$ cat src/rtl/zreset_seq_pkg.sv
// Shared types and constants for the Z80 reset sequencer.
// Imported by the sequencer top.
package zreset_seq_pkg;

  typedef enum logic [1:0] {
    ST_POR    = 2'd0,
    ST_ASSERT = 2'd1,
    ST_HOLD   = 2'd2,
    ST_IDLE   = 2'd3
  } state_e;

  localparam logic SRC_SPI = 1'b0;
  localparam logic SRC_BTN = 1'b1;

  localparam logic [1:0] ROM_DEFAULT = 2'b00;

endpackage

$ cat src/rtl/zreset_seq_btn_debounce.sv
// Front-panel button synchroniser and debouncer.
// Emits a one-cycle pulse when the debounced level falls.
module btn_debounce #(
  parameter int DEB_BITS = 16
) (
  input  logic clk,
  input  logic rst_n,
  input  logic btn_n_i,
  output logic level_o,
  output logic fall_o
);

  logic                s1_q, s2_q, prev_q;
  logic                lvl_q, lvl_d;
  logic                fall_q;
  logic [DEB_BITS-1:0] cnt_q, cnt_d;

  always_comb begin
    cnt_d = cnt_q;
    lvl_d = lvl_q;
    if (s2_q != prev_q) begin
      cnt_d = '0;
    end else if (cnt_q != '1) begin
      cnt_d = cnt_q + 1'b1;
    end else begin
      lvl_d = s2_q;
    end
  end

  // Released (high) is the idle level, so the chain resets to 1.
  always_ff @(posedge clk or negedge rst_n) begin
    if (!rst_n) begin
      s1_q   <= 1'b1;
      s2_q   <= 1'b1;
      prev_q <= 1'b1;
      lvl_q  <= 1'b1;
      fall_q <= 1'b0;
      cnt_q  <= '0;
    end else begin
      s1_q   <= btn_n_i;
      s2_q   <= s1_q;
      prev_q <= s2_q;
      lvl_q  <= lvl_d;
      fall_q <= lvl_q & ~lvl_d;
      cnt_q  <= cnt_d;
    end
  end

  assign level_o = lvl_q;
  assign fall_o  = fall_q;

endmodule

$ cat src/rtl/zreset_seq.sv
// Timed Z80 reset sequencer with ROM-page latch.
// Merges SPI reset requests and a debounced front-panel button.
module zreset_seq
  import zreset_seq_pkg::*;
#(
  parameter int         RST_CYCLES = 4096,
  parameter int         DEB_BITS   = 16,
  parameter logic [1:0] BTN_ROM    = ROM_DEFAULT
) (
  input  logic       fclk,
  input  logic       rst_n,
  input  logic       genrst,
  input  logic [1:0] rstrom,
  input  logic       btn_rst_n,
  output logic       zrst_n,
  output logic [1:0] rom_sel,
  output logic       rst_busy,
  output logic       rst_src
);

  localparam int CW = $clog2(RST_CYCLES);
  localparam logic [CW-1:0] LAST = CW'(RST_CYCLES - 1);

  logic          g_s1_q, g_s2_q, g_s3_q;
  logic          spi_ev_q;
  logic [1:0]    rom_s1_q, rom_s2_q;
  logic          btn_lvl, btn_fall;

  state_e        state_q, state_d;
  logic [CW-1:0] cnt_q, cnt_d;
  logic          src_q, src_d;
  logic [1:0]    rom_q, rom_d;
  logic          zrst_q, busy_q;

  btn_debounce #(
    .DEB_BITS(DEB_BITS)
  ) u_deb (
    .clk    (fclk),
    .rst_n  (rst_n),
    .btn_n_i(btn_rst_n),
    .level_o(btn_lvl),
    .fall_o (btn_fall)
  );

  // Edge is registered once more so both event paths are flopped.
  always_ff @(posedge fclk or negedge rst_n) begin
    if (!rst_n) begin
      g_s1_q   <= 1'b0;
      g_s2_q   <= 1'b0;
      g_s3_q   <= 1'b0;
      spi_ev_q <= 1'b0;
      rom_s1_q <= 2'b00;
      rom_s2_q <= 2'b00;
    end else begin
      g_s1_q   <= genrst;
      g_s2_q   <= g_s1_q;
      g_s3_q   <= g_s2_q;
      spi_ev_q <= g_s2_q & ~g_s3_q;
      rom_s1_q <= rstrom;
      rom_s2_q <= rom_s1_q;
    end
  end

  always_comb begin
    state_d = state_q;
    src_d   = src_q;
    rom_d   = rom_q;
    unique case (state_q)
      ST_POR: begin
        if (cnt_q == LAST) state_d = ST_HOLD;
      end
      ST_ASSERT: begin
        if (cnt_q == LAST) begin
          state_d = ST_HOLD;
          rom_d   = (src_q == SRC_SPI) ? rom_s2_q : BTN_ROM;
        end
      end
      ST_HOLD: begin
        if (!g_s2_q && btn_lvl) state_d = ST_IDLE;
      end
      ST_IDLE: begin
        if (spi_ev_q) begin
          state_d = ST_ASSERT;
          src_d   = SRC_SPI;
        end else if (btn_fall) begin
          state_d = ST_ASSERT;
          src_d   = SRC_BTN;
        end
      end
      default: state_d = ST_POR;
    endcase
  end

  always_comb begin
    cnt_d = cnt_q;
    if (state_d != state_q) begin
      cnt_d = '0;
    end else if (cnt_q != LAST) begin
      cnt_d = cnt_q + 1'b1;
    end
  end

  always_ff @(posedge fclk or negedge rst_n) begin
    if (!rst_n) begin
      state_q <= ST_POR;
      cnt_q   <= '0;
      src_q   <= SRC_SPI;
      rom_q   <= 2'b00;
      zrst_q  <= 1'b0;
      busy_q  <= 1'b1;
    end else begin
      state_q <= state_d;
      cnt_q   <= cnt_d;
      src_q   <= src_d;
      rom_q   <= rom_d;
      zrst_q  <= (state_d == ST_IDLE);
      busy_q  <= (state_d != ST_IDLE);
    end
  end

  assign zrst_n   = zrst_q;
  assign rom_sel  = rom_q;
  assign rst_busy = busy_q;
  assign rst_src  = src_q;

endmodule

$ cat config.mk
export PLATFORM = ihp-sg13g2
export DESIGN_NAME = zreset_seq
export DESIGN_NICKNAME = d
export VERILOG_FILES = /design/src/rtl/zreset_seq_pkg.sv /design/src/rtl/zreset_seq_btn_debounce.sv /design/src/rtl/zreset_seq.sv
export SDC_FILE = /design/constraint.sdc
export NUM_CORES = 1
export LEC_CHECK = 0
export BUFFER_PORTS_ARGS = -buffer_cell sg13g2_buf_2
export CAP_MARGIN = 20
export CELL_PAD_IN_SITES_DETAIL_PLACEMENT = 1
export CELL_PAD_IN_SITES_GLOBAL_PLACEMENT = 1
export CORE_UTILIZATION = 44
export DETAILED_ROUTE_END_ITERATION = 6
export PLACE_DENSITY = 0.73
export SKIP_CTS_REPAIR_TIMING = 1
export SLEW_MARGIN = 5
export SYNTH_ARGS = -nofsm -noshare
export SYNTH_HDL_FRONTEND = slang
export SYNTH_SLANG_ARGS = --single-unit
$ cat constraint.sdc
create_clock -name fclk -period 1.36 [get_ports fclk]
set_clock_uncertainty 0.15 [all_clocks]
set_input_delay 0.136 -clock fclk [delete_from_list [all_inputs] [get_ports fclk]]
set_output_delay 0.136 -clock fclk [all_outputs]
set_load 0.05 [all_outputs]
# [Yosys cells after proc, flatten, opt, wreduce, memory -nomap -nowiden]
# Index checks and enable logic that the tools add are counted.
[word_totals] register_bits=48 inputBits=6 elab_cells=57
[op_classes] add_sub_neg=2 eq_ne=10 mux=14 bitwise_logic=4 n_reduce_logical=9
[ops] op="16-bit 2-to-1 mux" n=2
[ops] op="12-bit 2-to-1 mux" n=2
[ops] op="16-bit by 1-bit adder with 16-bit output, second input constant" n=1
[ops] op="16-bit != test, second input constant" n=1
[ops] op="12-bit by 1-bit adder with 12-bit output, second input constant" n=1
[ops] op="12-bit == test, second input constant" n=1
[ops] op="12-bit != test, second input constant" n=1
[ops] op="2-bit 2-to-1 mux" n=5
[ops] op="2-bit == test, second input constant" n=3
[ops] op="2-bit case mux with 3 select lines" n=1
[ops] op="2-bit nonzero test" n=3
[ops] op="1-bit 2-to-1 mux" n=4
[ops] op="2-bit AND reduction" n=2
[ops] op="1-bit AND" n=2
[ops] op="2-bit by 1-bit == test with 1-bit output, second input constant" n=1
[ops] op="2-bit logical NOT" n=1
[ops] op="2-bit != test" n=1
[ops] op="2-bit != test, second input constant" n=1
[ops] op="1-bit inverter" n=2
[ops] op="2-bit OR reduction" n=1
[ops] op="1-bit logical AND" n=1
[ops] op="1-bit logical NOT" n=1
[ops] op="1-bit != test" n=1

# [Logic depth before layout (Yosys ltp)]
# Gate-level depths: netlist of run 1.
[depth] ltp_word=6 depth_mapped=5

# [Hierarchy]
# Synthesis of run 1 repeated with hierarchy kept, for this count alone.
[hier_totals] hier_cells=203 hier_area_um2=3844.7
[by_module_without_submodules] mod="zreset_seq" n_inst=1 cells_per_inst=100 area_each_um2=2026.6 seq_area_each_um2=1322.7
[by_module_without_submodules] mod="btn_debounce" n_inst=1 cells_per_inst=103 area_each_um2=1818.0 seq_area_each_um2=1028.8

# [Worst setup path after synthesis of run 1]
# Ideal clock, no wire load.
[synth_path] path_type="flip-flop to flip-flop" start="reg u_deb.cnt_q[1]" end="reg u_deb.cnt_q[14]" setup_ns=0.118 arrival_time_ns=1.021 required_time_ns=1.092 slack_ns=0.071 stages_incl_launch_ff=5 path_buffers=0 synth_period_minus_slack_ns=1.289 path_cell_list="dfrbpq_1 -> nand4_1 -> nor4_2 -> nand3_1 -> mux2_1"
[synth_between] elab_chain_len=3 elab_cells_between_ends=5 classes_between="add/sub: 1; eq/ne: 1; mux: 2; reduce/logical: 1"
[synth_rtl] item="from (decl)" line="zreset_seq_btn_debounce.sv:16" text="logic [DEB_BITS-1:0] cnt_q, cnt_d;"
[synth_rtl] item="from (signal assigned)" line="zreset_seq_btn_debounce.sv:45" text="cnt_q <= cnt_d;"
[synth_rtl] item="16-bit by 1-bit adder with 16-bit output" line="zreset_seq_btn_debounce.sv:24" text="cnt_d = cnt_q + 1'b1;"
[synth_rtl] item="16-bit 2-to-1 mux" line="zreset_seq_btn_debounce.sv:23" text="end else if (cnt_q != '1) begin"
[synth_rtl] item="16-bit 2-to-1 mux" line="zreset_seq_btn_debounce.sv:21" text="if (s2_q != prev_q) begin"
# Several ways; a longest one is shown, not always the timed one. The select of a mux whose other input is x is not followed.
# A chain may end at the register's enable or synchronous reset.

# [Worst setup path in the final report of run 1]
[layout_path] start="reg u_deb.cnt_q[9]" end="reg u_deb.cnt_q[0]"
[layout_between] elab_chain_len=2
[layout_rtl] item="16-bit != test" line="zreset_seq_btn_debounce.sv:23"
[layout_rtl] item="2-bit nonzero test (no line)"
# Every way passes these cells.

==> metrics.txt, run 1 <==
DP Area approximately 4300 sq um; Global Route Metal4 Usage 0; Syn Std Cell Area roughly 4000 sq um; Worst setup EP type register; Max-slew headroom 0.914; vias in the first global route roughly 1800; # setup viols final 0; CTS tree done; final count of hold timing violations 0; multi-input combinational cell area ~1600 sq um; gr usage total 0.0547; CP Launch Type register; Clock Path Buffers 2; Post-Synthesis Cells 217; dpl cells approximately 260; FP Rows 24; total die area 17000 sq um; grt ovf 0; Final HPWL DP 4810 microns; post-synthesis cell type count 28; pins over their fanout limit 0; min Tclk post-route between 1 and 1.5 ns; Via density between 6 and 7; Worst Path Required around 1.3 ns; Final nets around 280; largest fanout on the critical path 6; initial antenna violation count 0; clock sink count 48; Final ANT Viol Nets 0; most frequent cells in the layout dfrbpq_1 (47), buf_1 (30), a21oi_1 (19); worst path cell trace nand3_1 > nor4_2 > buf_1 > nand2_1 > a21oi_1; filler instances around 560; Reg area between 2000 and 2500 sq um; Die Span X between 100 and 150 microns; largest net degree at the start of global routing 9; Clk Latency, worst-skew pair 0.23 ns; Metal2 Use GR 0.152; average wire per standard cell around 24 microns; CP max stage cell dfrbpq_1; post-route cell area between 4000 and 5000 sq um; peak supply drop a little over 3 mV; Setup CP Type reg2reg; Finished Layout Cells 270; grt Metal3 use 0.0769; Clk Tree Root Cell buf_4; outcome finished, final reports clean; syn_nets roughly 220; Leakage Power 250 nW; commonest non-fill, non-tap cell in the layout dfrbpq_1; Synth warnings 1; gr busiest metal Metal2; fmax ~0.80 GHz; FF+latch count, synth 48; via count about 1700; Avg Cell Area, Syn approximately 18 sq um; pwr/cell area between 500 and 600 nW/um^2; Initial Utilization 0.464; CTS H-tree lvls 3; CTS buffer count 9; tapcell count 0; Placer Congestion 0.468; IO Pins 11; ANT cells 0; Detailed Routing Iterations Pass 1 4; first-pass GRT wire length approximately 11000 microns; share of post-route cells with drive strength above 1 0.107; DP Worst Slack between 0.09 and 0.1 ns; final worst slack 0.104 ns; Worst Hold Class reg2reg; number of port buffers 10; CTS clk-pin slew, worst paths 0.05 ns; Remaining DRCs 0; crit share post-route 0.923; Worst Tran Pin Value 0.216 ns; Pwr Total 2.60 mW; Slew Limit Fails 0; Routed WL between 6000 and 7000 microns; end-of-flow core utilization 0.526; area grow syn2layout 13.3%; Iteration-0 DRC Markers about 130; Die Ht approximately 130 microns; Max Cap Viol 0; core box area 8620 sq um; crit path DAT about 1.2 ns; sequential cell area fraction in the yosys report 0.588; CP peak stage delay roughly 0.23 ns
registers in the layout (all words and copies together), names as in the netlist, 2 cells and up:
register     cells
cnt_q           12
rom_s1_q         2
rom_s2_q         2
u_deb.cnt_q     16
state_q          2
rom_sel          2
routing by layer:
metal,wire length (microns),share of wire,vias up
Metal1,-,-,931
Metal2,3870,0.60,803
Metal3,2500,0.39,12
Metal4,67,0.010,0
Metal5,0,0,-
critical path, delay by kind of cell, from the launching register on:
kind / cells / cell delay [ns]
AO/OA/AOI/OAI: 1 / 0.10
flip-flops: 1 / 0.23
buffers and inverters: 1 / 0.16
AND/OR/NAND/NOR: 3 / 0.49
where the power goes:
group | total [mW] | internal (mW) | switching [mW]
Combinational | 0.121 | 0.0472 | 0.0734
Sequential | 1.94 | 1.93 | 0.0128
Clock | 0.531 | 0.243 | 0.288
cell type report:
cell class / instances / share of cell area
Timing Repair Buffer: 49 / 0.0940
Sequential cell: 48 / 0.519
Multi-Input combinational cell: 154 / 0.346
Clock buffer: 9 / 0.0288
Inverter: 10 / 0.0120
worst paths after layout:
check / start / to / slack (ns) / depth (start not counted)
hold reg to reg: g_s1_q / g_s2_q / 0.05 / 0
hold / removal: g_s1_q / g_s2_q / 0.05 / 0
setup / recovery: u_deb.cnt_q[9] / u_deb.cnt_q[0] / 0.10 / 5
min in group asynchronous: rst_n / u_deb.cnt_q[5] / 0.32 / 2
max in group asynchronous: rst_n / cnt_q[11] / 0.30 / 4
setup reg to reg: u_deb.cnt_q[9] / u_deb.cnt_q[0] / 0.10 / 5
cells by family after synthesis:
logic type / after synthesis / share of synthesized area
AOI/OAI and AO/OA: 35 / 0.0803
xor gates and xnor gates: 5 / 0.0181
buffers and inverters: 15 / 0.0227
DFF: 48 / 0.588
muxes: 4 / 0.0181
and+or+nand+nor: 110 / 0.273
Yosys cell counts:
cell	count	area (sq um)
nor2b_1	6	54.4
nor3_1	13	118
a21oi_1	19	172
or3_1	4	50.8
nor2_1	16	116
mux2_1	4	72.6
or4_2	1	16.3
nand3b_1	2	25.4
nor4_2	1	21.8
nor3_2	1	16.3
xnor2_1	3	43.5
and3_1	2	25.4
or3_2	1	14.5
and2_1	8	72.6
nand3_1	11	99.8
nand4_1	16	174
buf_1	5	36.3
o21ai_1	14	127
and4_1	8	116
dfrbpq_1	48	2350
or2_1	1	9.07
inv_1	10	54.4
xor2_1	2	29.0
nor4_1	2	21.8
nand2b_1	1	9.07
nand2_1	14	102
a22oi_1	2	21.7
or4_1	2	29.0
metrics by stage:
stage	TNS [ns]	hold WS, ns
6_report	0	0.0463
5_1_grt	-0.00147	0.0508
4_1_cts	0	-0.169
3_5_place_dp	0	0.0362
3_3_place_gp	0	0.0345
2_1_floorplan	0	0.0182
Power figures use the tool's default switching activity.
==> inputs of run 2 (changes only) <==
--- a/config.mk
+++ b/config.mk
@@ -9,9 +9,9 @@
 export CAP_MARGIN = 20
 export CELL_PAD_IN_SITES_DETAIL_PLACEMENT = 1
 export CELL_PAD_IN_SITES_GLOBAL_PLACEMENT = 1
-export CORE_UTILIZATION = 44
+export CORE_UTILIZATION = 53
 export DETAILED_ROUTE_END_ITERATION = 6
-export PLACE_DENSITY = 0.73
+export PLACE_DENSITY = 0.83
 export SKIP_CTS_REPAIR_TIMING = 1
 export SLEW_MARGIN = 5
 export SYNTH_ARGS = -nofsm -noshare
==> constraint.sdc (replaced) <==
create_clock -name fclk -period 1.5 [get_ports fclk]
set_clock_uncertainty 0.15 [all_clocks]
set_input_delay 0.15 -clock fclk [delete_from_list [all_inputs] [get_ports fclk]]
set_output_delay 0.15 -clock fclk [all_outputs]
set_load 0.05 [all_outputs]
==> metrics.txt, run 2 (synthesis gave the netlist of run 1 again) <==
Final nets 265 (-4.7%); P_int 2.01 mW (-9.5%); ANT cells 0 (unchanged); Sw Pwr 0.336 mW (-10%); DP Area 4210 sq um (-2.2%); clock sink count 48 (unchanged); area grow syn2layout 11.0%; Largest regs u_deb.cnt_q: 16 flops, cnt_q: 12 flops; gr usage total 0.0678 (+0.0131); logic gate share of total power 0.044 (-0.002); post-route cell area 4440 sq um (-2.1%); max reg flops 16 (unchanged); Initial Utilization 0.557 (+0.0928); worst hold slack 0.0454 ns (-0.000940 ns); Sw Share 0.143 (-0.000784); Remaining DRCs 0 (unchanged); CTS tree done; CTS H-tree lvls 3 (unchanged); Detailed Routing Iterations Pass 1 4 (unchanged); outcome finished, final reports clean; # setup viols final 0 (unchanged); Die Ht 122 microns (-6.5%); Worst setup EP type register; Clk Latency, worst-skew pair 0.23 ns (about the same); Final HPWL DP 4960 microns (+3.0%); worst hold path startpoint rom_s1_q[0]; largest reg by FF count u_deb.cnt_q; total die area 14900 sq um (-13%); IO Pins 11 (unchanged); initial antenna violation count 0 (unchanged); FF-to-FF End rom_sel[0]; Finished Layout Cells 257 (-4.8%); Final ANT Viol Nets 0 (unchanged); vias in the first global route 1841 (+4.1%); tapcell count 0 (unchanged); Clk Tree Root Cell buf_4; first-pass GRT wire length 11200 microns (+4.6%); Worst Tran Pin Value 0.403 ns (+0.188 ns); Hold Path Sink rom_s2_q[0]; largest net degree at the start of global routing 9 (unchanged); Hold Path Stages 0 (unchanged); CP Launch Type register; Max Cap Viol 0 (unchanged); min Tclk post-route 1.38 ns (+0.128 ns); Placer Congestion 0.447 (-4.5%); core box area 7190 sq um (-17%); Setup CP Type reg2reg; Clk pwr share 0.204 (about the same); via count 1743 (-0.17%); Reg2Reg Launch Point cnt_q[5]; r2r setup slk 0.12 ns (about the same); R2R cell count 4 (-1); final setup TNS 0 ns (unchanged); most frequent cells in the layout dfrbpq_1 (48), a21oi_1 (19), buf_1 (17); commonest non-fill, non-tap cell in the layout dfrbpq_1; Slew Limit Fails 0 (unchanged); crit path DAT 1.34 ns (+0.14 ns); Clock Path Buffers 2 (unchanged); CTS buffer count 9 (unchanged); Max-slew headroom 0.839 (-0.0749); FP Rows 22 (-8.3%); grt ovf 0 (unchanged); Iteration-0 DRC Markers 56 (-55%); share of post-route cells with drive strength above 1 0.109 (+0.00154); final count of hold timing violations 0 (unchanged); CTS clk-pin slew, worst paths 0.04 ns (about the same); Worst Hold Class reg2reg; pins over their fanout limit 0 (unchanged); RSZ-0062 raised after global routing false; dpl cells 242 (-5.1%); Pwr Total 2.35 mW (-9.6%); number of port buffers 10 (unchanged); Die Span X 122 microns (-6.5%); Routed WL 6650 microns (+3.1%); Leakage Power 168 nW (-33%); crit share post-route 0.922 (-0.000979); largest fanout on the critical path 6 (unchanged); pwr/cell area 528 nW/um^2 (-7.7%); Worst Path Required 1.46 ns (+0.15 ns); average wire per standard cell 25.9 microns (+8.4%); Via density 6.78 (+4.9%); fmax 0.723 GHz (-9.2%); part of the power in registers 0.751 (+0.002); peak supply drop 2.37 mV (-22%)
[run 2: routing by layer]
metal | up-vias | wire length (microns) | GRT usage
Metal1 | 911 | - | -
Metal2 | 792 | 3750 | 0.187
Metal3 | 40 | 2620 | 0.0954
Metal4 | 0 | 270 | 0
Metal5 | - | 0 | 0
[run 2: critical path, stage by stage (launching register included)]
cell      delay (ns)
dfrbpq_1        0.24
and4_1          0.27
nand4_1         0.14
nor4_1          0.26
mux2_1          0.22
[run 2: worst max path at each step]
stage / start / end / depth (start not counted)
global placement: cnt_q[5] / cnt_q[1] / 5
finish: cnt_q[5] / rom_sel[0] / 4
detailed placement: cnt_q[5] / cnt_q[5] / 5
floorplan: u_deb.cnt_q[1] / u_deb.cnt_q[14] / 4
CTS: cnt_q[5] / cnt_q[1] / 5
global route: u_deb.cnt_q[3] / u_deb.fall_o / 5
[run 2: layout make-up]
class                   instances  area (sq um)
flip-flops and latches         48          2350
clock buffers                   9           131
inverters                      10          54.4
repair buffers                 36           337
fillers                       441          2750
multi-input cells             154          1570
[run 2: through the flow]
step	util	setup WS (ns)
floorplan	-	0.211
global placement	0.585	0.154
detailed placement	0.585	0.0961
CTS	0.604	0.0678
global route	0.618	0.0115
finish	0.618	0.117
[run 2: power groups by stage]
stage / logic [mW] / registers, mW / clock network (mW)
3_5_place_dp: 0.0960 / 1.78 / 0
4_1_cts: 0.0964 / 1.76 / 0.497
2_1_floorplan: 0.0376 / 1.79 / 0
3_3_place_gp: 0.0879 / 1.78 / 0
5_1_grt: 0.117 / 1.76 / 0.539
6_report: 0.104 / 1.76 / 0.479
==> inputs of run 3 (changes only) <==
--- a/config.mk
+++ b/config.mk
@@ -9,9 +9,9 @@
 export CAP_MARGIN = 20
 export CELL_PAD_IN_SITES_DETAIL_PLACEMENT = 1
 export CELL_PAD_IN_SITES_GLOBAL_PLACEMENT = 1
-export CORE_UTILIZATION = 53
+export CORE_UTILIZATION = 49
 export DETAILED_ROUTE_END_ITERATION = 6
-export PLACE_DENSITY = 0.83
+export PLACE_DENSITY = 0.78
 export SKIP_CTS_REPAIR_TIMING = 1
 export SLEW_MARGIN = 5
 export SYNTH_ARGS = -nofsm -noshare
==> constraint.sdc (replaced) <==
create_clock -name fclk -period 1.3 [get_ports fclk]
set_clock_uncertainty 0.15 [all_clocks]
set_input_delay 0.13 -clock fclk [delete_from_list [all_inputs] [get_ports fclk]]
set_output_delay 0.13 -clock fclk [all_outputs]
set_load 0.05 [all_outputs]
==> metrics.txt, run 3 (synthesis gave the netlist of run 1 again) <==
via count 1911 (+9.6%); FF-to-FF End rom_sel[1]; pins over their fanout limit 0 (unchanged); vias in the first global route 1954 (+6.1%); crit share post-route 0.965 (+0.0432); Initial Utilization 0.513 (-0.0441); CP max stage cell dfrbpq_2; CP Launch Type register; Placer Congestion 0.447 (about the same); largest net degree at the start of global routing 9 (unchanged); RSZ-0062 raised after global routing true; Final HPWL DP 5380 microns (+8.6%); Detailed Routing Iterations Pass 1 4 (unchanged); worst path cell trace and4_1 > nand4_1 > nor4_2 > buf_2 > mux2_1; # setup viols final 0 (unchanged); Die Span X 125 microns (+2.9%); ANT cells 0 (unchanged); Leakage Power 185 nW (+9.7%); DP Area 4370 sq um (+4.0%); crit path DAT 1.21 ns (-0.13 ns); r2r setup slk 0.04 ns (-0.07 ns); Clk Tree Root Cell buf_4; clock sink count 48 (unchanged); Clock Path Buffers 2 (unchanged); core box area 7800 sq um (+8.6%); commonest non-fill, non-tap cell in the layout buf_1; Reg2Reg Launch Point cnt_q[4]; Routed WL 7440 microns (+12%); Final ANT Viol Nets 0 (unchanged); Via density 6.52 (-3.8%); final worst slack 0.0449 ns (-0.0718 ns); pwr/cell area 571 nW/um^2 (+8.0%); largest fanout on the critical path 4 (-2); CTS H-tree lvls 3 (unchanged); Hold Path Stages 0 (unchanged); most frequent cells in the layout buf_1 (46), dfrbpq_1 (37), buf_2 (19); outcome finished, final reports clean; Setup CP Type reg2reg; grt ovf 0 (unchanged); largest reg by FF count u_deb.cnt_q; number of port buffers 10 (unchanged); max reg flops 16 (unchanged); Iteration-0 DRC Markers 137 (+140%); Clk Latency, worst-skew pair 0.23 ns (about the same); DP Worst Slack -0.0633 ns (-0.159 ns); CP peak stage delay 0.20 ns (-0.07 ns); Die Ht 125 microns (+2.9%); CTS clk-pin slew, worst paths 0.04 ns (about the same); fmax 0.797 GHz (+10%); CTS buffer count 9 (unchanged); peak supply drop 3.52 mV (+48%); initial antenna violation count 0 (unchanged); share of post-route cells with drive strength above 1 0.164 (+0.0549); Remaining DRCs 0 (unchanged); total die area 15700 sq um (+5.8%); first-pass GRT wire length 12000 microns (+7.4%); Worst Tran Pin Value 0.335 ns (-0.0685 ns); end-of-flow core utilization 0.611 (-0.00737); min Tclk post-route 1.26 ns (-0.128 ns); Slew Limit Fails 0 (unchanged); IO Pins 11 (unchanged); final count of hold timing violations 0 (unchanged); Largest regs u_deb.cnt_q: 16 flops, cnt_q: 12 flops; Max Cap Viol 0 (unchanged); Worst Path Required 1.26 ns (-0.20 ns); gr usage total 0.0683 (+0.000484); tapcell count 0 (unchanged); Hold Path Sink rom_s2_q[0]; worst hold path startpoint rom_s1_q[0]; area grow syn2layout 19.1%; Worst setup EP type register; CTS tree done; post-route cell area 4760 sq um (+7.3%); R2R cell count 5 (+1); Worst Hold Class reg2reg; average wire per standard cell 25.4 microns (-1.9%); filler instances 501 (+14%); FP Rows 23 (+4.5%); Final nets 301 (+14%); Max-slew headroom 0.866 (+0.0273)
==> run 3: cell count changes in the layout (fill, tap and decap cells not counted), sizes merged <==
cell,change
buf,+36
==> run 3: power breakdown <==
part           total (mW)  internal (mW)  switching, mW
Combinational       0.129         0.0519         0.0775
Clock               0.554          0.254          0.300
Sequential           2.04           2.02         0.0137
==> run 3: cell type report <==
class                   instances  area (sq um)  share of cell area
inverters                      10          54.4              0.0114
repair buffers                 72           626               0.131
multi-input cells             154          1580               0.332
clock buffers                   9           131              0.0274
flip-flops and latches         48          2370               0.498
==> run 3: per-layer routing <==
metal / vias up / wire (microns) / track usage
Metal2: 883 / 4370 / 0.197
Metal5: - / 0 / 0
Metal1: 985 / - / -
Metal3: 43 / 2840 / 0.0903
Metal4: 0 / 233 / 0
==> run 3: worst max-delay path by stage <==
stage	end	slack (ns)	from
2_1_floorplan	u_deb.cnt_q[14]	0.01	u_deb.cnt_q[1]
3_3_place_gp	cnt_q[3]	0.008	cnt_q[1]
3_5_place_dp	cnt_q[6]	-0.06	cnt_q[0]
4_1_cts	cnt_q[6]	-0.08	cnt_q[0]
5_1_grt	u_deb.cnt_q[15]	-0.05	u_deb.cnt_q[8]
6_report	rom_sel[1]	0.04	cnt_q[4]
==> run 3: through the flow <==
step           hold slack, ns  TNS (ns)  total power, mW  instances
4_1_cts                -0.173    -0.402             2.72        272
5_1_grt                0.0567    -0.198             2.81        293
2_1_floorplan          0.0122         0             2.11        217
3_3_place_gp           0.0341         0             2.16        263
3_5_place_dp           0.0378    -0.263             2.18        263
6_report               0.0472         0             2.72        293
==> run 3: critical path: cells and delay by family (launching register included) <==
family                 cells  cell delay, ns
AND/OR/NAND/NOR            3            0.50
buffers and inverters      1            0.13
flip-flops                 1            0.20
multiplexers               1            0.16
